### src/rtl/pipelined_decode_unit_if.sv
// Shared decode types and the IF/ID -> ID/EX bundle interface of the pipelined decoder.
// The package carries the ALU encoding, opcodes and the registered ID/EX slot layout.
package pipelined_decode_pkg;

    typedef enum logic [3:0] {
        ALU_SLL  = 4'd0,
        ALU_SRL  = 4'd1,
        ALU_ADD  = 4'd2,
        ALU_SUB  = 4'd3,
        ALU_AND  = 4'd4,
        ALU_OR   = 4'd5,
        ALU_XOR  = 4'd6,
        ALU_NOR  = 4'd7,
        ALU_SLT  = 4'd8,
        ALU_SLTU = 4'd9
    } aluop_t;

    localparam logic [5:0] OP_RTYPE = 6'h00, OP_J     = 6'h02, OP_JAL   = 6'h03;
    localparam logic [5:0] OP_BEQ   = 6'h04, OP_BNE   = 6'h05, OP_ADDI  = 6'h08;
    localparam logic [5:0] OP_ADDIU = 6'h09, OP_SLTI  = 6'h0A, OP_SLTIU = 6'h0B;
    localparam logic [5:0] OP_ANDI  = 6'h0C, OP_ORI   = 6'h0D, OP_XORI  = 6'h0E;
    localparam logic [5:0] OP_LUI   = 6'h0F, OP_LW    = 6'h23, OP_LBU   = 6'h24;
    localparam logic [5:0] OP_LHU   = 6'h25, OP_SB    = 6'h28, OP_SH    = 6'h29;
    localparam logic [5:0] OP_SW    = 6'h2B, OP_LL    = 6'h30, OP_SC    = 6'h38;
    localparam logic [5:0] OP_HALT  = 6'h3F;

    localparam logic [5:0] F_SLL = 6'h00, F_SRL = 6'h02, F_JR  = 6'h08, F_ADD  = 6'h20;
    localparam logic [5:0] F_ADDU = 6'h21, F_SUB = 6'h22, F_SUBU = 6'h23, F_AND = 6'h24;
    localparam logic [5:0] F_OR  = 6'h25, F_XOR = 6'h26, F_NOR = 6'h27, F_SLT  = 6'h2A;
    localparam logic [5:0] F_SLTU = 6'h2B;

    typedef struct packed {
        logic        valid;
        logic        reg_write;
        logic        memto_reg;
        logic        alu_src;
        logic        wdata_src;
        logic        branch;
        logic        branch_sel;
        logic        datomic;
        logic        dren;
        logic        dwen;
        logic [1:0]  pc_sel;
        aluop_t      alu_op;
        logic [4:0]  rsel1;
        logic [4:0]  rsel2;
        logic [4:0]  wsel;
        logic [31:0] imm;
        logic [1:0]  memsize;
        logic [31:0] npc;
    } idex_t;

    function automatic idex_t bubble_f();
        idex_t b;
        b        = '0;
        b.pc_sel = 2'b11;
        return b;
    endfunction

endpackage

interface pipelined_decode_unit_if #(parameter int ILL_CNT_W = 8);
    logic [31:0]                     instr;
    logic                            instr_valid;
    logic [31:0]                     npc;
    logic                            stall;
    logic                            flush;
    logic [4:0]                      id_rsel1;
    logic [4:0]                      id_rsel2;
    logic                            accept;
    logic                            ex_valid;
    logic                            ex_regWrite;
    logic                            ex_memtoReg;
    logic                            ex_aluSrc;
    logic                            ex_wdataSrc;
    logic                            ex_branch;
    logic                            ex_branchSel;
    logic                            ex_datomic;
    logic                            ex_dREN;
    logic                            ex_dWEN;
    logic [1:0]                      ex_PCSel;
    pipelined_decode_pkg::aluop_t    ex_ALUop;
    logic [4:0]                      ex_rsel1;
    logic [4:0]                      ex_rsel2;
    logic [4:0]                      ex_wsel;
    logic [31:0]                     ex_immediate;
    logic [1:0]                      ex_memsize;
    logic [31:0]                     ex_npc;
    logic                            halt;
    logic                            illegal;
    logic [ILL_CNT_W-1:0]            illegal_count;

    modport master (
        output instr, instr_valid, npc, stall, flush,
        input  id_rsel1, id_rsel2, accept, ex_valid, ex_regWrite, ex_memtoReg, ex_aluSrc,
               ex_wdataSrc, ex_branch, ex_branchSel, ex_datomic, ex_dREN, ex_dWEN, ex_PCSel,
               ex_ALUop, ex_rsel1, ex_rsel2, ex_wsel, ex_immediate, ex_memsize, ex_npc,
               halt, illegal, illegal_count
    );

    modport slave (
        input  instr, instr_valid, npc, stall, flush,
        output id_rsel1, id_rsel2, accept, ex_valid, ex_regWrite, ex_memtoReg, ex_aluSrc,
               ex_wdataSrc, ex_branch, ex_branchSel, ex_datomic, ex_dREN, ex_dWEN, ex_PCSel,
               ex_ALUop, ex_rsel1, ex_rsel2, ex_wsel, ex_immediate, ex_memsize, ex_npc,
               halt, illegal, illegal_count
    );
endinterface

### src/rtl/pipelined_decode_unit.sv
// Pipelined MIPS decoder: combinational opcode/funct decode into a registered ID/EX bundle
// with stall/flush handling, sticky halt and saturating illegal-instruction accounting.
module pipelined_decode_unit
    import pipelined_decode_pkg::*;
#(
    parameter bit SUBWORD_EN = 1'b1,
    parameter int ILL_CNT_W  = 8
) (
    input logic                     CLK,
    input logic                     nRST,
    pipelined_decode_unit_if.slave  bus
);

    logic [5:0]           opcode_s;
    logic [5:0]           funct_s;
    logic [4:0]           rs_s, rt_s, rd_s, shamt_s;
    logic [15:0]          imm_s;
    logic                 ill_s;
    logic                 halt_op_s;
    logic                 accept_s;
    idex_t                dec_s;
    idex_t                idex_r;
    logic                 halt_r;
    logic                 ill_r;
    logic [ILL_CNT_W-1:0] ill_cnt_r;

    assign opcode_s = bus.instr[31:26];
    assign rs_s     = bus.instr[25:21];
    assign rt_s     = bus.instr[20:16];
    assign rd_s     = bus.instr[15:11];
    assign shamt_s  = bus.instr[10:6];
    assign funct_s  = bus.instr[5:0];
    assign imm_s    = bus.instr[15:0];
    assign accept_s = bus.instr_valid & ~bus.stall & ~halt_r;

    // Decode the IF/ID instruction into the next ID/EX bundle.
    always_comb begin
        dec_s        = '0;
        dec_s.valid  = 1'b1;
        dec_s.pc_sel = 2'b11;
        dec_s.alu_op = ALU_ADD;
        dec_s.rsel1  = rs_s;
        dec_s.rsel2  = rt_s;
        dec_s.imm    = {{16{imm_s[15]}}, imm_s};
        dec_s.npc    = bus.npc;
        ill_s        = 1'b0;
        halt_op_s    = 1'b0;
        case (opcode_s)
            OP_RTYPE: begin
                dec_s.wsel      = rd_s;
                dec_s.reg_write = 1'b1;
                dec_s.imm       = 32'h0000_0000;
                case (funct_s)
                    F_SLL:          begin dec_s.alu_op = ALU_SLL; dec_s.alu_src = 1'b1; dec_s.imm = {27'd0, shamt_s}; end
                    F_SRL:          begin dec_s.alu_op = ALU_SRL; dec_s.alu_src = 1'b1; dec_s.imm = {27'd0, shamt_s}; end
                    F_JR:           begin dec_s.reg_write = 1'b0; dec_s.wsel = 5'd0; dec_s.pc_sel = 2'b10; end
                    F_ADD, F_ADDU:  dec_s.alu_op = ALU_ADD;
                    F_SUB, F_SUBU:  dec_s.alu_op = ALU_SUB;
                    F_AND:          dec_s.alu_op = ALU_AND;
                    F_OR:           dec_s.alu_op = ALU_OR;
                    F_XOR:          dec_s.alu_op = ALU_XOR;
                    F_NOR:          dec_s.alu_op = ALU_NOR;
                    F_SLT:          dec_s.alu_op = ALU_SLT;
                    F_SLTU:         dec_s.alu_op = ALU_SLTU;
                    default:        ill_s = 1'b1;
                endcase
            end
            OP_J, OP_JAL: begin
                // Jump target bits are not register fields; keep the hazard unit quiet.
                dec_s.rsel1  = 5'd0;
                dec_s.rsel2  = 5'd0;
                dec_s.pc_sel = 2'b00;
                dec_s.imm    = {6'd0, bus.instr[25:0]};
                if (opcode_s == OP_JAL) begin
                    dec_s.wsel      = 5'd31;
                    dec_s.wdata_src = 1'b1;
                    dec_s.reg_write = 1'b1;
                end else begin
                    dec_s.wsel      = 5'd0;
                end
            end
            OP_BEQ, OP_BNE: begin
                dec_s.branch     = 1'b1;
                dec_s.branch_sel = (opcode_s == OP_BNE);
                dec_s.pc_sel     = 2'b01;
                dec_s.alu_op     = ALU_SUB;
            end
            OP_ADDI, OP_ADDIU, OP_SLTI, OP_SLTIU, OP_ANDI, OP_ORI, OP_XORI, OP_LUI: begin
                dec_s.wsel      = rt_s;
                dec_s.reg_write = 1'b1;
                dec_s.alu_src   = 1'b1;
                case (opcode_s)
                    OP_SLTI:  dec_s.alu_op = ALU_SLT;
                    OP_SLTIU: dec_s.alu_op = ALU_SLTU;
                    OP_ANDI:  begin dec_s.alu_op = ALU_AND; dec_s.imm = {16'h0000, imm_s}; end
                    OP_ORI:   begin dec_s.alu_op = ALU_OR;  dec_s.imm = {16'h0000, imm_s}; end
                    OP_XORI:  begin dec_s.alu_op = ALU_XOR; dec_s.imm = {16'h0000, imm_s}; end
                    OP_LUI:   begin dec_s.rsel1 = 5'd0; dec_s.imm = {imm_s, 16'h0000}; end
                    default:  dec_s.alu_op = ALU_ADD;
                endcase
            end
            OP_LW, OP_LL, OP_LBU, OP_LHU: begin
                dec_s.wsel      = rt_s;
                dec_s.reg_write = 1'b1;
                dec_s.memto_reg = 1'b1;
                dec_s.alu_src   = 1'b1;
                dec_s.dren      = 1'b1;
                dec_s.datomic   = (opcode_s == OP_LL);
                if (opcode_s == OP_LBU || opcode_s == OP_LHU) begin
                    dec_s.memsize = (opcode_s == OP_LBU) ? 2'b10 : 2'b01;
                    ill_s         = ~SUBWORD_EN;
                end else begin
                    dec_s.memsize = 2'b00;
                end
            end
            OP_SW, OP_SB, OP_SH: begin
                dec_s.alu_src = 1'b1;
                dec_s.dwen    = 1'b1;
                if (opcode_s != OP_SW) begin
                    dec_s.memsize = (opcode_s == OP_SB) ? 2'b10 : 2'b01;
                    ill_s         = ~SUBWORD_EN;
                end else begin
                    dec_s.memsize = 2'b00;
                end
            end
            OP_SC: begin
                // SC writes its success flag back to rt through the memory return path.
                dec_s.wsel      = rt_s;
                dec_s.reg_write = 1'b1;
                dec_s.memto_reg = 1'b1;
                dec_s.alu_src   = 1'b1;
                dec_s.dwen      = 1'b1;
                dec_s.datomic   = 1'b1;
            end
            OP_HALT:  halt_op_s = 1'b1;
            default:  ill_s     = 1'b1;
        endcase
        if (ill_s) begin
            dec_s       = bubble_f();
            dec_s.valid = 1'b1;
            dec_s.npc   = bus.npc;
        end else begin
            dec_s.reg_write = dec_s.reg_write & (dec_s.wsel != 5'd0);
        end
    end

    // ID/EX slot: flush beats stall beats accept; anything else is a bubble.
    always_ff @(posedge CLK or negedge nRST) begin
        if (!nRST) begin
            idex_r <= bubble_f();
        end else if (bus.flush) begin
            idex_r <= bubble_f();
        end else if (bus.stall) begin
            idex_r <= idex_r;
        end else if (accept_s) begin
            idex_r <= dec_s;
        end else begin
            idex_r <= bubble_f();
        end
    end

    // Sticky halt/illegal flags and the saturating illegal counter, moved only by accepts.
    always_ff @(posedge CLK or negedge nRST) begin
        if (!nRST) begin
            halt_r    <= 1'b0;
            ill_r     <= 1'b0;
            ill_cnt_r <= '0;
        end else begin
            if (accept_s && halt_op_s) begin
                halt_r <= 1'b1;
            end
            if (accept_s && ill_s) begin
                ill_r <= 1'b1;
                if (ill_cnt_r != {ILL_CNT_W{1'b1}}) begin
                    ill_cnt_r <= ill_cnt_r + {{(ILL_CNT_W-1){1'b0}}, 1'b1};
                end
            end
        end
    end

    assign bus.id_rsel1      = dec_s.rsel1;
    assign bus.id_rsel2      = dec_s.rsel2;
    assign bus.accept        = accept_s;
    assign bus.ex_valid      = idex_r.valid;
    assign bus.ex_regWrite   = idex_r.reg_write;
    assign bus.ex_memtoReg   = idex_r.memto_reg;
    assign bus.ex_aluSrc     = idex_r.alu_src;
    assign bus.ex_wdataSrc   = idex_r.wdata_src;
    assign bus.ex_branch     = idex_r.branch;
    assign bus.ex_branchSel  = idex_r.branch_sel;
    assign bus.ex_datomic    = idex_r.datomic;
    assign bus.ex_dREN       = idex_r.dren;
    assign bus.ex_dWEN       = idex_r.dwen;
    assign bus.ex_PCSel      = idex_r.pc_sel;
    assign bus.ex_ALUop      = idex_r.alu_op;
    assign bus.ex_rsel1      = idex_r.rsel1;
    assign bus.ex_rsel2      = idex_r.rsel2;
    assign bus.ex_wsel       = idex_r.wsel;
    assign bus.ex_immediate  = idex_r.imm;
    assign bus.ex_memsize    = idex_r.memsize;
    assign bus.ex_npc        = idex_r.npc;
    assign bus.halt          = halt_r;
    assign bus.illegal       = ill_r;
    assign bus.illegal_count = ill_cnt_r;

endmodule

### src/flat_wrapper.sv
// flat-port wrapper written by rule: the top's interface ports become plain ports
module pipelined_decode_unit_flat import pipelined_decode_pkg::*;
#(
    parameter bit SUBWORD_EN = 1'b1,
    parameter int ILL_CNT_W  = 8
)
  (CLK, nRST, bus_instr, bus_instr_valid, bus_npc, bus_stall, bus_flush, bus_id_rsel1, bus_id_rsel2, bus_accept, bus_ex_valid, bus_ex_regWrite, bus_ex_memtoReg, bus_ex_aluSrc, bus_ex_wdataSrc, bus_ex_branch, bus_ex_branchSel, bus_ex_datomic, bus_ex_dREN, bus_ex_dWEN, bus_ex_PCSel, bus_ex_ALUop, bus_ex_rsel1, bus_ex_rsel2, bus_ex_wsel, bus_ex_immediate, bus_ex_memsize, bus_ex_npc, bus_halt, bus_illegal, bus_illegal_count);
  pipelined_decode_unit_if #(.ILL_CNT_W(ILL_CNT_W)) bus_i ();
  input logic CLK;
  input logic nRST;
  input wire logic [$bits(bus_i.instr)-1:0] bus_instr;
  input wire logic [$bits(bus_i.instr_valid)-1:0] bus_instr_valid;
  input wire logic [$bits(bus_i.npc)-1:0] bus_npc;
  input wire logic [$bits(bus_i.stall)-1:0] bus_stall;
  input wire logic [$bits(bus_i.flush)-1:0] bus_flush;
  output wire logic [$bits(bus_i.id_rsel1)-1:0] bus_id_rsel1;
  output wire logic [$bits(bus_i.id_rsel2)-1:0] bus_id_rsel2;
  output wire logic [$bits(bus_i.accept)-1:0] bus_accept;
  output wire logic [$bits(bus_i.ex_valid)-1:0] bus_ex_valid;
  output wire logic [$bits(bus_i.ex_regWrite)-1:0] bus_ex_regWrite;
  output wire logic [$bits(bus_i.ex_memtoReg)-1:0] bus_ex_memtoReg;
  output wire logic [$bits(bus_i.ex_aluSrc)-1:0] bus_ex_aluSrc;
  output wire logic [$bits(bus_i.ex_wdataSrc)-1:0] bus_ex_wdataSrc;
  output wire logic [$bits(bus_i.ex_branch)-1:0] bus_ex_branch;
  output wire logic [$bits(bus_i.ex_branchSel)-1:0] bus_ex_branchSel;
  output wire logic [$bits(bus_i.ex_datomic)-1:0] bus_ex_datomic;
  output wire logic [$bits(bus_i.ex_dREN)-1:0] bus_ex_dREN;
  output wire logic [$bits(bus_i.ex_dWEN)-1:0] bus_ex_dWEN;
  output wire logic [$bits(bus_i.ex_PCSel)-1:0] bus_ex_PCSel;
  output wire logic [$bits(bus_i.ex_ALUop)-1:0] bus_ex_ALUop;
  output wire logic [$bits(bus_i.ex_rsel1)-1:0] bus_ex_rsel1;
  output wire logic [$bits(bus_i.ex_rsel2)-1:0] bus_ex_rsel2;
  output wire logic [$bits(bus_i.ex_wsel)-1:0] bus_ex_wsel;
  output wire logic [$bits(bus_i.ex_immediate)-1:0] bus_ex_immediate;
  output wire logic [$bits(bus_i.ex_memsize)-1:0] bus_ex_memsize;
  output wire logic [$bits(bus_i.ex_npc)-1:0] bus_ex_npc;
  output wire logic [$bits(bus_i.halt)-1:0] bus_halt;
  output wire logic [$bits(bus_i.illegal)-1:0] bus_illegal;
  output wire logic [$bits(bus_i.illegal_count)-1:0] bus_illegal_count;
  assign bus_i.instr = bus_instr;
  assign bus_i.instr_valid = bus_instr_valid;
  assign bus_i.npc = bus_npc;
  assign bus_i.stall = bus_stall;
  assign bus_i.flush = bus_flush;
  assign bus_id_rsel1 = bus_i.id_rsel1;
  assign bus_id_rsel2 = bus_i.id_rsel2;
  assign bus_accept = bus_i.accept;
  assign bus_ex_valid = bus_i.ex_valid;
  assign bus_ex_regWrite = bus_i.ex_regWrite;
  assign bus_ex_memtoReg = bus_i.ex_memtoReg;
  assign bus_ex_aluSrc = bus_i.ex_aluSrc;
  assign bus_ex_wdataSrc = bus_i.ex_wdataSrc;
  assign bus_ex_branch = bus_i.ex_branch;
  assign bus_ex_branchSel = bus_i.ex_branchSel;
  assign bus_ex_datomic = bus_i.ex_datomic;
  assign bus_ex_dREN = bus_i.ex_dREN;
  assign bus_ex_dWEN = bus_i.ex_dWEN;
  assign bus_ex_PCSel = bus_i.ex_PCSel;
  assign bus_ex_ALUop = bus_i.ex_ALUop;
  assign bus_ex_rsel1 = bus_i.ex_rsel1;
  assign bus_ex_rsel2 = bus_i.ex_rsel2;
  assign bus_ex_wsel = bus_i.ex_wsel;
  assign bus_ex_immediate = bus_i.ex_immediate;
  assign bus_ex_memsize = bus_i.ex_memsize;
  assign bus_ex_npc = bus_i.ex_npc;
  assign bus_halt = bus_i.halt;
  assign bus_illegal = bus_i.illegal;
  assign bus_illegal_count = bus_i.illegal_count;
  pipelined_decode_unit #(.SUBWORD_EN(SUBWORD_EN), .ILL_CNT_W(ILL_CNT_W)) u_core (.CLK(CLK), .nRST(nRST), .bus(bus_i));
endmodule
### config.mk
export PLATFORM = asap7
export DESIGN_NAME = pipelined_decode_unit_flat
export DESIGN_NICKNAME = d
export VERILOG_FILES = /design/src/rtl/pipelined_decode_unit_if.sv /design/src/rtl/pipelined_decode_unit.sv /design/src/flat_wrapper.sv
export SDC_FILE = /design/constraint.sdc
export NUM_CORES = 1
export LEC_CHECK = 0
export BUFFER_PORTS_ARGS = -buffer_cell BUFx2_ASAP7_75t_R
export CAP_MARGIN = 10
export CELL_PAD_IN_SITES_DETAIL_PLACEMENT = 1
export CELL_PAD_IN_SITES_GLOBAL_PLACEMENT = 1
export CORE_MARGIN = 1
export CORE_UTILIZATION = 35
export CORNER = BC
export DETAILED_ROUTE_END_ITERATION = 12
export PLACE_DENSITY = 0.73
export SYNTH_ARGS = -nofsm -noshare
export SYNTH_HDL_FRONTEND = slang
export SYNTH_SLANG_ARGS = --single-unit
### constraint.sdc
# times in ps, capacitances in fF
create_clock -name CLK -period 430 [get_ports CLK]
set_input_delay 0 -clock CLK [delete_from_list [all_inputs] [get_ports CLK]]
set_output_delay 0 -clock CLK [all_outputs]
set_load 2 [all_outputs]
After elaboration in Yosys (flattened, before gate mapping)
Cells that the tools add are included.
Widths: inputs -> output; s select.
{"block": "op_classes", "addsub": 1, "n_mul": 0, "div_mod_pow": 0, "order_cmp": 0, "eq_ne": 36, "shifts": 0, "n_mux": 38, "bitwise": 5, "reduce_logical": 21}
{"op": "$mux 97", "count": 3}
{"op": "$eq 6x6->1 const B", "count": 19}
{"op": "$pmux 32 s3", "count": 1}
{"op": "$mux 95", "count": 1}
{"op": "$pmux 32 s2", "count": 1}
{"op": "$eq 6x4->1 const B", "count": 9}
{"op": "$pmux 4 s9", "count": 1}
{"op": "$reduce_or 13->1", "count": 2}
{"op": "$mux 5", "count": 5}
{"op": "$reduce_or 21->1", "count": 1}
{"op": "$pmux 4 s5", "count": 1}
{"op": "$eq 6x2->1 const B", "count": 3}
{"op": "$reduce_or 16->1", "count": 1}
{"op": "$pmux 5 s3", "count": 1}
{"op": "$eq 6x3->1 const B", "count": 2}
{"op": "$logic_not 6->1", "count": 2}
{"op": "$pmux 4 s3", "count": 1}
{"op": "$mux 1", "count": 11}
{"op": "$mux 2", "count": 5}
{"op": "$pmux 5 s2", "count": 1}
{"op": "$add 8x1->8 const B", "count": 1}
{"op": "$ne 8x8->1 const B", "count": 1}
{"op": "$reduce_or 2->1", "count": 4}
{"op": "$reduce_or 4->1", "count": 2}
{"op": "other kinds (15)", "count": 22}
{"block": "word_totals", "ff_bits": 107, "latchBits": 0, "ram_bits": 0, "mem_bits_ro": 0, "input_bits": 69, "output_inout_bits": 118, "word_cells": 122, "n_memories": 0}

Depth between registers and ports, before layout
Gate-level depths: netlist (run 1).
{"block": "depth", "ltp_word": 9, "ltp_mapped": 10, "mapped_depth_nobuf": 7}

Worst setup path before layout (run 1)
OpenSTA, ideal clock, no wires.
{"block": "synth_path", "kind": "reg2reg", "from": "register u_core.ill_cnt_r[1], in the netlist u_core.bus.illegal_count[1]", "to": "register u_core.ill_cnt_r[3], in the netlist u_core.bus.illegal_count[3]", "setup_time_ps": 14.7, "arrival_ps": 181.7, "required_time_ps": 415.3, "path_slack_ps": 233.6, "path_stages_with_launch": 6, "n_path_buf": 0, "period_less_slack_ps": 196.4, "cell_sequence": "DFFASRHQNx1 OR4x1 OR3x1 OR3x1 AND5x1 XNOR2x2"}
{"block": "synth_between", "elab_chain_cells": 2, "elab_cells_between_ends": 3, "classes_between": "add/sub: 1; eq/ne: 1; reduce/logical: 1"}
{"element": "start, declared", "line": "pipelined_decode_unit.sv:25", "rtl": "logic [ILL_CNT_W-1:0] ill_cnt_r;"}
{"element": "start signal, assigned", "line": "pipelined_decode_unit.sv:175", "rtl": "ill_cnt_r <= ill_cnt_r + {{(ILL_CNT_W-1){1'b0}}, 1'b1};"}
{"element": "branches (longest 2 deep; another with $add 8x1->8)"}
Parallel ways; which one is timed is not known.
A chain may end at the register's enable or synchronous reset.

Worst setup path in the final report (run 1)
{"block": "layout_path", "from": "input port bus_instr[30]", "to": "output port bus_id_rsel1[2]"}
{"block": "layout_between", "elab_chain_cells": 4, "elab_cells_between_ends": 29, "classes_between": "eq/ne: 21; mux: 4; reduce/logical: 4"}
{"element": "start, declared", "line": "flat_wrapper.sv:11", "rtl": "input wire logic [$bits(bus_i.instr)-1:0] bus_instr;"}
{"element": "$eq 6x6->1, or another cell as far along", "line": "pipelined_decode_unit.sv:48", "rtl": "case (opcode_s)"}
{"element": "$reduce_or 21->1 (no source line), or another cell as far along"}
{"element": "$pmux 1 s2 / $pmux 5 s2 (equally long branches)", "line": "pipelined_decode_unit.sv:48"}
{"element": "$mux 95 *", "line": "pipelined_decode_unit.sv:138", "rtl": "if (ill_s) begin"}
{"element": "end, declared", "line": "flat_wrapper.sv:16", "rtl": "output wire logic [$bits(bus_i.id_rsel1)-1:0] bus_id_rsel1;"}
Mark *: on every way between the ends. The rest lies on a longest branch, timed or not.

==> results of run 1 <==
## worst max-delay path, cell delays in order
cell and delay (ps):
BUFx2 10, BUFx2 24, NOR2x1 21, AND2x4 25
NAND2x1 18, NOR2x1 43, INVx1 50, AND3x1 26
BUFx2 17
## what timing repair did
item,in CTS,in global routing
hold endpoints to repair,136,60
hold buffers,188,50
setup endpoints to repair,0,0
## worst paths after layout
path,from,to,cells past startpoint
setup reg to reg,u_core.bus.halt$_DFFE_PN0P_,u_core.bus.ex_immediate[3]$_DFFE_PN0P_,6
setup / recovery,bus_instr[30],bus_id_rsel1[2],9
hold reg to reg,u_core.bus.ex_ALUop[0]$_DFFE_PN0P_,u_core.bus.ex_ALUop[0]$_DFFE_PN0P_,1
max in group asynchronous,nRST,u_core.bus.ex_aluSrc$_DFFE_PN0P_,6
hold / removal,bus_npc[3],u_core.bus.ex_npc[3]$_DFFE_PN0P_,5
min in group asynchronous,nRST,u_core.bus.ex_PCSel[1]$_DFFE_PN1P_,6
## state kept, by name (all words and copies together), names as in the netlist
signal,flops
u_core.bus.ex_immediate,32
u_core.bus.ex_npc,32
u_core.bus.illegal_count,8
u_core.bus.ex_rsel1,5
u_core.bus.ex_rsel2,5
u_core.bus.ex_wsel,5
u_core.bus.ex_ALUop,4
u_core.bus.ex_PCSel,2
u_core.bus.ex_memsize,2
u_core.bus.ex_aluSrc,1
u_core.bus.ex_branch,1
u_core.bus.ex_branchSel,1
u_core.bus.ex_dREN,1
u_core.bus.ex_dWEN,1
u_core.bus.ex_datomic,1
u_core.bus.ex_memtoReg,1
u_core.bus.ex_regWrite,1
u_core.bus.ex_valid,1
u_core.bus.ex_wdataSrc,1
u_core.bus.halt,1
u_core.bus.illegal,1
## where the power goes
group | leakage (nW) | switching [mW] | internal [mW] | total (mW)
Combinational | 43.7 | 0.122 | 0.117 | 0.239
Sequential | 11.1 | 0.0196 | 0.262 | 0.281
Clock | 1.42 | 0.128 | 0.0939 | 0.222
Total | 56.2 | 0.270 | 0.473 | 0.743
## stage by stage
step	power, mW	worst slack, ps
detailed placement	0.480	177
CTS	0.730	205
floorplan	0.414	234
global placement	0.479	177
global route	0.766	175
finish	0.743	187
## cell usage in the layout, fill, tap and decap left out, types with 2 or more instances in the layout
cell type,count
OA211x2,3
AOI211x1,4
OAI22x1,6
OR4x1,6
INVx3,2
NAND2x1,15
AND3x1,10
AO32x1,93
AND2x4,3
BUFx8,2
OA21x2,6
TIEHIx1,107
AO21x1,34
AND2x2,12
AND5x1,3
AND4x1,11
AOI221x1,3
INVx1,126
BUFx2,425
DFFASRHQNx1,107
XNOR2x2,7
NOR2x1,10
AO221x1,12
BUFx4,9
OAI21x1,4
OR2x2,6
BUFx3,4
OR3x1,12
## layer usage
metal  routed length (um)  share of wire (%)  vias up
M1                      -                  -     2821
M2                    984                 33     4416
M3                   1530                 52      660
M4                    334                 11      104
M5                    101                3.4        0
M6                      0                  0        0
M7                      0                  0        -
## logic make-up after synthesis
kind of cell              Yosys count
DFF                               107
buffers and inverters             170
AOI/OAI and AO/OA                 166
xor gates and xnor gates            8
other                               1
and+or+nand+nor                    91
## area by class of cell
cell class	count	area (um^2)
Multi-Input combinational cell	265	29.2
Timing Repair Buffer	429	31.4
Tap cell	110	3.21
Inverter	126	5.51
Clock inverter	3	0.233
Sequential cell	107	40.6
Tie cell	107	4.68
Fill cell	1670	106
Clock buffer	13	1.57
==> key figures, run 1 <==
Logic synthesis
  – FF+latch count, synth: 107
  – Asr flop ratio synth: 100%
  – Ys flop type: DFFASRHQNx1
  – Simple-Gate Fraction of Synth Area: 10.9%
  – Cell Area, Synth: 79.0 um^2
  – Compound-gate portion of the synthesized area: 24.4%
  – Largest family of logic cells by synthesized area: compound AO/OA/AOI/OAI gates
  – Synth unique cells: 32
  – Xor and xnor area share after synthesis: 1.62%
  – Most common cell in the synthesized netlist: INVx1
  – Synthesized instance count: 543
  – Syn_area_per_cell: 0.145 um^2
  – Yosys top cell area share: 51.4%
  – Ys Warns: 1
  – Most common library cells after synthesis: INVx1 (126), DFFASRHQNx1 (107), AO32x1 (93), BUFx2 (35), AO21x1 (34)
  – Area contributors post-synth: DFFASRHQNx1 (51%), AO32x1 (14%), INVx1 (7.0%)
  – Synth area leader: DFFASRHQNx1
  – Adder-cell share of the synthesized area: 0%
  – Sequential fraction of the synthesis area: 51.4%

Global routing
  – GR Util M4: 3.11%
  – Busiest grt layer: M2
  – Total gr overflow: 0
  – Number of global-route vias before repair: 7112
  – M2 usage: 25.2%
  – First-pass GRT wire length: 4130 um
  – M3 Use GR: 25.2%
  – Total GRT Usage: 11.6%
  – Largest net degree at the start of global routing: 66

Critical path
  – CP Max Fanout: 19
  – Required time worst endpoint: 430 ps
  – Worst R2R Setup Slack: 205 ps
  – WS Path Type: input pin to output port
  – Startpoint Class: input pin
  – Crit end category: output port
  – CP Data Arrival Time: 243 ps

CTS
  – Cts bufs inserted: 9
  – CTS Buffer Depth: 2
  – CTS sink cnt: 107
  – Worst-Skew Late Latency: 50 ps
  – CTS tree: built
  – CTS H-Tree Depth: 3
  – Clk slew on worst S/H paths: 23 ps
  – Resized cells post-CTS: 0
  – Post-CTS Setup Inserts: 0
  – CTS root buffer: BUFx4

Placed design
  – IO Port Bufs: 186
  – Placed inst area: 97.2 um^2
  – Hpwl dp: 1710 um
  – Placed cell count: 906
  – RePlAce Congestion: 0.559

Final layout
  – Antenna diodes: 0
  – Final core utilization: 52.4%
  – Fin area: 116 um^2
  – Share of layout cells above drive strength 1: 46.3%
  – Synth-to-Final Area Change: 47.4%
  – Layout Cells excl Fill: 1160
  – Final nets: 1114

Route
  – Vias/cell: 6.90
  – Number of remaining DRC errors: 0
  – DRT Pass-1 Iters: 5
  – Detailed Route Iter0 Violations: 219
  – Average wire per standard cell: 2.54 um
  – Routed vias: 8001
  – Wirelength, routed: 2950 um
  – Final ANT Viol Nets: 0

Hold path
  – Hold Path Class: input pin to flop

STA
  – FMAX: 4110 MHz
  – WHS: 1.33 ps
  – Worst slew margin: 34.9%
  – Unrepaired setup endpoints after global routing: no
  – Final Critical Period: 243 ps
  – Slew @ Worst Pin: 208 ps
  – Clk_skew: 3.74 ps
  – Hold Violations, Final: 0
  – Final setup fails: 0
  – Final period utilization: 56.5%
  – Setup tns final: 0 ps
  – Max Slew Vio Count: 0

Run status
  – Run status: finished, final reports clean

Floorplanning
  – # rows: 55
  – Ports: 187
  – DIE AREA: 290 um^2
  – Initial Util: 35.6%
  – Core Area: 222 um^2
  – Horiz. Die Dim: 17.0 um
  – Chip Height: 17.0 um

Pwr
  – PwrDens: 6380 mW/mm^2
  – Worst vdd ir: 2.24 mV
  – P_leak: 56.2 nW

Flow run
  – Max_cap viols: 0
(Power assumes the default switching activity.)
==> inputs of run 2 (changes only) <==
==> constraint.sdc (replaced) <==
# times in ps, capacitances in fF
create_clock -name CLK -period 230 [get_ports CLK]
set_input_delay 0 -clock CLK [delete_from_list [all_inputs] [get_ports CLK]]
set_output_delay 0 -clock CLK [all_outputs]
set_load 2 [all_outputs]
==> key figures, run 2 (synthesized netlist as in run 1, its figures left out) <==
Final layout
  – Most frequent cells in the layout: BUFx2 (420), INVx1 (126), DFFASRHQNx1 (107), TIEHIx1 (107), AO32x1 (93)
  – Synth-to-Final Area Change: 49.2%
  – Share of layout cells above drive strength 1: 46.7% (+0.46 points)
  – Most common cell after layout, fill and taps aside: BUFx2
  – Antenna diodes: 0 (unchanged)
  – Final nets: 1123 (+0.81%)
  – # fillers: 1676 (+0.36%)

CTS
  – CTS sink cnt: 107 (unchanged)
  – Worst-Skew Late Latency: 51 ps (about the same)
  – CTS H-Tree Depth: 3 (unchanged)
  – Clk slew on worst S/H paths: 24 ps (about the same)
  – CTS tree: built
  – CTS Buffer Depth: 2 (unchanged)
  – Cts bufs inserted: 9 (unchanged)
  – CTS root buffer: BUFx4
  – Resized cells post-CTS: 0 (unchanged)

Critical path
  – Crit end category: flop
  – Required time worst endpoint: 268 ps (-162 ps)
  – Startpoint Class: flop
  – WS Path Type: flop to flop
  – CP Data Arrival Time: 253 ps (+10 ps)
  – CP Max Fanout: 7 (-12)

STA
  – Final setup fails: 0 (unchanged)
  – Worst slew margin: 65.0% (+30 points)
  – Clk_skew: 3.91 ps (+0.165 ps)
  – FMAX: 4650 MHz
  – Setup tns final: 0 ps (unchanged)
  – Max Slew Vio Count: 0 (unchanged)
  – Final Critical Period: 215 ps
  – Setup WS post-layout: 15.1 ps (-172 ps)
  – Unrepaired setup endpoints after global routing: no
  – Final period utilization: 93.5%
  – Hold Violations, Final: 0 (unchanged)
  – Slew @ Worst Pin: 112 ps (-96.3 ps)

Global routing
  – First-pass GRT wire length: 4080 um (-1.1%)
  – Number of global-route vias before repair: 7240 (+1.8%)
  – Largest net degree at the start of global routing: 75 (+14%)
  – Total GRT Usage: 11.3% (-0.23 points)
  – Total gr overflow: 0 (unchanged)

Route
  – Routed vias: 7941 (-0.75%)
  – Detailed Route Iter0 Violations: 283 (+29%)
  – Final ANT Viol Nets: 0 (unchanged)
  – Average wire per standard cell: 2.47 um (-2.7%)
  – Vias/cell: 6.79 (-1.5%)
  – Wirelength, routed: 2890 um (-1.9%)
  – Wire length on M4: 346 um (+3.6%)
  – Number of remaining DRC errors: 0 (unchanged)
  – WL M3: 1490 um (-2.6%)
  – Sum of routed wire segments on M2: 967 um (-1.7%)
  – DRT Pass-1 Iters: 4 (-1)

Placed design
  – IO Port Bufs: 186 (unchanged)
  – Hpwl dp: 1750 um (+2.2%)
  – RePlAce Congestion: 0.563 (+0.73%)
  – Placement Setup Slack: 20.4 ps (-157 ps)

Floorplanning
  – DIE AREA: 290 um^2 (unchanged)
  – Chip Height: 17.0 um (unchanged)
  – Ports: 187 (unchanged)
  – Core Area: 222 um^2 (unchanged)
  – Initial Util: 35.6% (unchanged)
  – # rows: 55 (unchanged)
  – Horiz. Die Dim: 17.0 um (unchanged)

Pwr
  – Internal: 0.926 mW (+96%)
  – Worst vdd ir: 3.84 mV (+71%)
  – Reg power frac: 36.6% (-1.3 points)
  – Sw Pwr: 0.513 mW (+90%)
  – Switching part of the total: 35.6% (-0.69 points)
  – Clock network fraction of total power: 31.8% (+1.9 points)
  – PwrDens: 12200 mW/mm^2 (+91%)
  – Design Power: 1.44 mW (+94%)
  – Combinational Power Share: 31.6% (-0.6 points)
  – P_leak: 57.7 nW (+2.6%)

Run status
  – Run status: finished, final reports clean

Hold path
  – Hold Path Class: input pin to async pin

Flow run
  – Max_cap viols: 0 (unchanged)
==> run 2: power by group through the flow <==
stage          logic, mW  clock network [mW]  registers (mW)
2_1_floorplan      0.239                   0           0.535
3_3_place_gp       0.365                   0           0.540
3_5_place_dp       0.366                   0           0.541
4_1_cts            0.430               0.463           0.526
5_1_grt            0.475               0.481           0.530
6_report           0.455               0.457           0.527
==> run 2: final timing paths <==
path	startpoint	endpoint	slack (ps)	cells past startpoint
hold / removal	nRST	u_core.bus.ex_npc[21]$_DFFE_PN0P_	1	5
min in group CLK	bus_instr[23]	u_core.bus.ex_rsel1[2]$_DFFE_PN0P_	2	5
setup / recovery	u_core.bus.illegal_count[1]$_DFFE_PN0P_	u_core.bus.illegal_count[5]$_DFFE_PN0P_	15	5
hold reg to reg	u_core.bus.ex_ALUop[0]$_DFFE_PN0P_	u_core.bus.ex_ALUop[0]$_DFFE_PN0P_	39	1
setup reg to reg	u_core.bus.illegal_count[1]$_DFFE_PN0P_	u_core.bus.illegal_count[5]$_DFFE_PN0P_	15	5
max in group asynchronous	nRST	u_core.bus.ex_PCSel[1]$_DFFE_PN1P_	179	5
==> run 2: metal layers <==
layer  global-route usage (%)  share of wire (%)  vias to the layer above
M1                          -                  -                     2839
M2                       24.9                 33                     4360
M3                       23.9                 51                      641
M4                       3.75                 12                      101
M5                       2.81                3.0                        0
M6                          0                  0                        0
M7                          0                  0                        -
==> run 2: per-stage QoR <==
step / util [%] / std cells / hold slack, ps / area (um^2)
after floorplan: - / 649 / -25.8 / 83.6
after global placement: 44.4 / 919 / 12.5 / 98.7
after detailed placement: 44.4 / 919 / 13.5 / 98.7
after CTS: 51.5 / 1123 / -21.5 / 114
after global routing: 53.1 / 1169 / -0.0720 / 118
final: 53.1 / 1169 / 1.39 / 118
==> run 2: cell type report <==
type	instances	area (um^2)	share of cell area (%)
Multi-Input combinational cell	265	29.2	24.8
Timing Repair Buffer	438	32.6	27.7
Inverter	126	5.51	4.68
Sequential cell	107	40.6	34.4
Clock buffer	13	1.79	1.52
Tap cell	110	3.21	2.72
Clock inverter	3	0.292	0.247
Tie cell	107	4.68	3.97
==> run 2: critical path, cell delays in order (launching register included) <==
cell and delay, ps:
DFFASRHQNx1 57, OR4x1 34, OR3x1 29, OR3x1 35, AND5x1 27, XNOR2x2 20
==> run 2: what timing repair did <==
action	CTS	global route
setup endpoints to repair	0	0
endpoints found under the hold margin	118	46
setup buffers	0	0
hold buffers	188	46
==> inputs of run 3 (changes only) <==
--- a/config.mk
+++ b/config.mk
@@ -5,11 +5,12 @@
 export SDC_FILE = /design/constraint.sdc
 export NUM_CORES = 1
 export LEC_CHECK = 0
+export ABC_AREA = 1
 export BUFFER_PORTS_ARGS = -buffer_cell BUFx2_ASAP7_75t_R
 export CAP_MARGIN = 10
 export CELL_PAD_IN_SITES_DETAIL_PLACEMENT = 1
 export CELL_PAD_IN_SITES_GLOBAL_PLACEMENT = 1
-export CORE_MARGIN = 1
+export CORE_MARGIN = 1.2
 export CORE_UTILIZATION = 35
 export CORNER = BC
 export DETAILED_ROUTE_END_ITERATION = 12
==> key figures, run 3 <==
Logic synthesis
  – Most common library cells after synthesis: INVx1 (142), DFFASRHQNx1 (107), NAND2x1 (44), AO32x1 (36), AO22x1 (32)
  – Syn_area_per_cell: 0.143 um^2 (-1.7%)
  – Ys flop type: DFFASRHQNx1
  – Synth area leader: DFFASRHQNx1
  – FF+latch count, synth: 107 (unchanged)
  – Yosys top cell area share: 47.5% (-3.9 points)
  – Most common cell in the synthesized netlist: INVx1
  – Sequential fraction of the synthesis area: 47.5% (-3.9 points)
  – Synth unique cells: 31 (-3.1%)
  – Synthesized instance count: 598 (+10%)
  – Asr flop ratio synth: 100% (unchanged)
  – Ys Warns: 1 (unchanged)
  – Area contributors post-synth: DFFASRHQNx1 (47%), INVx1 (7.3%), AO22x1 (4.9%)
  – Cell Area, Synth: 85.5 um^2 (+8.2%)

CTS
  – CTS sink cnt: 107 (unchanged)
  – Clk slew on worst S/H paths: 26 ps (+2 ps)
  – CTS root buffer: BUFx4
  – Worst-Skew Late Latency: 52 ps (+2 ps)
  – CTS tree: built
  – CTS H-Tree Depth: 3 (unchanged)
  – Cts bufs inserted: 9 (unchanged)
  – CTS Buffer Depth: 2 (unchanged)

Route
  – Final ANT Viol Nets: 0 (unchanged)
  – Routed vias: 7992 (+0.64%)
  – Detailed Route Iter0 Violations: 172 (-39%)
  – WL M3: 1410 um (-5.2%)
  – Vias/cell: 6.36 (-6.4%)
  – Sum of routed wire segments on M2: 1030 um (+6.7%)
  – Wire length on M4: 230 um (-34%)
  – DRT Pass-1 Iters: 4 (unchanged)
  – Number of remaining DRC errors: 0 (unchanged)
  – Wirelength, routed: 2830 um (-2.1%)
  – Average wire per standard cell: 2.25 um (-8.9%)

Pwr
  – Switching part of the total: 40.5% (+4.9 points)
  – P_leak: 62.2 nW (+7.8%)
  – PwrDens: 10500 mW/mm^2 (-14%)
  – Clock network fraction of total power: 29.4% (-2.4 points)
  – Design Power: 1.33 mW (-7.6%)
  – Worst vdd ir: 6.47 mV (+69%)
  – Sw Pwr: 0.539 mW (+5.1%)
  – Internal: 0.791 mW (-15%)
  – Reg power frac: 36.0% (-0.6 points)
  – Combinational Power Share: 34.6% (+3.0 points)

Flow run
  – Max_cap viols: 0 (unchanged)

Hold path
  – Hold Path Class: input pin to async pin

Floorplanning
  – DIE AREA: 325 um^2 (+12%)
  – # rows: 57 (+3.6%)
  – Ports: 187 (unchanged)
  – Initial Util: 35.7% (+0.15 points)
  – Horiz. Die Dim: 18.0 um (+5.9%)
  – Chip Height: 18.0 um (+5.9%)
  – Core Area: 239 um^2 (+7.8%)

Placed design
  – RePlAce Congestion: 0.591 (+5.0%)
  – Hpwl dp: 1820 um (+3.8%)
  – IO Port Bufs: 186 (unchanged)

STA
  – Slew @ Worst Pin: 104 ps (-8.34 ps)
  – Final Critical Period: 216 ps (+1.16 ps)
  – Final period utilization: 94.0% (+0.50 points)
  – FMAX: 4630 MHz (-0.54%)
  – Setup tns final: 0 ps (unchanged)
  – Unrepaired setup endpoints after global routing: no
  – Final setup fails: 0 (unchanged)
  – Hold Violations, Final: 0 (unchanged)
  – Clk_skew: 3.64 ps (-0.269 ps)
  – Worst slew margin: 67.6% (+2.6 points)
  – Max Slew Vio Count: 0 (unchanged)

Critical path
  – R2r worst-path depth: 10 (+5)
  – CP Data Arrival Time: 216 ps (-37 ps)
  – Crit end category: output port
  – Worst R2R Setup Slack: 16 ps (about the same)
  – WS Path Type: input pin to output port
  – RR Startpoint: u_core.bus.illegal_count[0]$_DFFE_PN0P_
  – Required time worst endpoint: 230 ps (-38 ps)
  – Worst Setup EP: bus_id_rsel2[4]
  – CP Max Fanout: 10 (+3)
  – CP delay by family, top: buffers and inverters
  – Max stage delay on crit path: 21 ps (-37 ps)
  – Crit path max-delay cell type: NAND3x1
  – Worst path depth: 14 (+9)
  – Reg2reg end: u_core.bus.illegal_count[5]$_DFFE_PN0P_
  – Critical path cell sequence: BUFx2, BUFx2, INVx1, NOR2x1, NAND2x1, INVx1, NAND2x1, NAND3x1, OAI21x1, BUFx3, INVx3, NAND3x1, INVx1, BUFx2
  – Startpoint Class: input pin
  – Crit path launch: bus_instr[28]
  – Worst Path Buf+Inv: 8 (+8)

Global routing
  – Number of global-route vias before repair: 7479 (+3.3%)
  – Largest net degree at the start of global routing: 44 (-41%)
  – Total GRT Usage: 9.90% (-1.4 points)
  – First-pass GRT wire length: 4070 um (-0.37%)
  – Total gr overflow: 0 (unchanged)

Final layout
  – Final nets: 1207 (+7.5%)
  – Most frequent cells in the layout: BUFx2 (431), INVx1 (142), DFFASRHQNx1 (107), TIEHIx1 (107), NAND2x1 (44)
  – Most common cell after layout, fill and taps aside: BUFx2
  – Antenna diodes: 0 (unchanged)
  – # fillers: 1815 (+8.3%)
  – Share of layout cells above drive strength 1: 45.8% (-0.99 points)
  – Synth-to-Final Area Change: 48.5%

Run status
  – Run status: finished, final reports clean
run 3: cell count changes after synthesis, sizes merged, moves of 12 or more:
cell and delta:
AO22 +32, AO221 -12, AO32 -57, INV +21, NAND2 +34, NAND3 +15
NOR2 +16, OAI21 +27, OAI22 +15
run 3: worst register-to-register path, stage by stage (launching register included):
cell         delay (ps)
DFFASRHQNx1          52
NOR2x1               17
NAND2x1              15
NOR2x1               14
NAND2x1              15
NOR2x1               14
NAND2x1              16
NOR2x1               17
NOR2x2               21
NAND2x1              11
NAND2x1               9
run 3: worst min-delay path by stage:
stage | startpoint | to | slack [ps] | depth (start not counted)
after global routing | bus_instr[28] | u_core.bus.ex_datomic$_DFFE_PN0P_ | 0.7 | 5
after global placement | bus_npc[16] | u_core.bus.ex_npc[16]$_DFFE_PN0P_ | 18 | 2
after CTS | bus_instr[26] | u_core.bus.ex_branchSel$_DFFE_PN0P_ | -15 | 5
after floorplan | nRST | u_core.bus.ex_PCSel[0]$_DFFE_PN1P_ | -26 | 0
final | nRST | u_core.bus.illegal_count[2]$_DFFE_PN0P_ | 2 | 5
after detailed placement | bus_npc[0] | u_core.bus.ex_npc[0]$_DFFE_PN0P_ | 18 | 2
run 3: power by group through the flow:
stage / clock (mW) / sequential, mW / combinational (mW)
final: 0.391 / 0.478 / 0.460
after global routing: 0.416 / 0.481 / 0.483
after CTS: 0.396 / 0.478 / 0.438
after detailed placement: 0 / 0.492 / 0.365
after global placement: 0 / 0.492 / 0.363
after floorplan: 0 / 0.490 / 0.247
run 3: cell families (layout without fill, tap and decap cells):
| family | after synthesis | after routing | share of synthesized area (%) |
|---|---|---|---|
| compound gates | 170 | 170 | 24.3 |
| xor+xnor | 8 | 8 | 1.52 |
| buf+inv | 180 | 619 | 10.8 |
| flops | 107 | 107 | 47.5 |
| other cells | 1 | 107 | 0.0512 |
| simple gates | 132 | 132 | 15.9 |
run 3: final cells by class:
| type | count | area [um^2] | area share (%) |
|---|---|---|---|
| Clock buffer | 9 | 0.919 | 0.724 |
| Multi-Input combinational cell | 310 | 35.7 | 28.1 |
| Sequential cell | 107 | 40.6 | 32.0 |
| Inverter | 147 | 6.55 | 5.16 |
| Tap cell | 114 | 3.32 | 2.62 |
| Timing Repair Buffer | 456 | 33.8 | 26.7 |
| Clock inverter | 7 | 1.33 | 1.05 |
| Tie cell | 107 | 4.68 | 3.69 |
run 3: what timing repair did:
action	in CTS	in global routing
hold buffers	205	40
endpoints found under the setup margin	0	10
gates resized for setup	0	2
endpoints found under the hold margin	116	43
setup buffers	0	1
run 3: layer usage:
| metal | GRT usage [%] | part of all wire [%] |
|---|---|---|
| M5 | 3.30 | 5.4 |
| M3 | 20.2 | 50 |
| M4 | 2.64 | 8.1 |
| M7 | 0 | 0.11 |
| M2 | 22.3 | 36 |
| M6 | 0 | 0 |
run 3: metrics by stage:
| stage | cell area [um^2] | std cells | hold slack, ps | setup slack [ps] | util (%) |
|---|---|---|---|---|---|
| 2_1_floorplan | 90.1 | 704 | -25.8 | 8.08 | - |
| 5_1_grt | 127 | 1257 | 0.673 | 3.06 | 53.0 |
| 6_report | 127 | 1257 | 1.85 | 13.9 | 53.0 |
| 4_1_cts | 124 | 1216 | -14.6 | 2.78 | 51.7 |
| 3_5_place_dp | 107 | 995 | 18.5 | 3.92 | 44.6 |
| 3_3_place_gp | 107 | 995 | 18.3 | 9.82 | 44.6 |
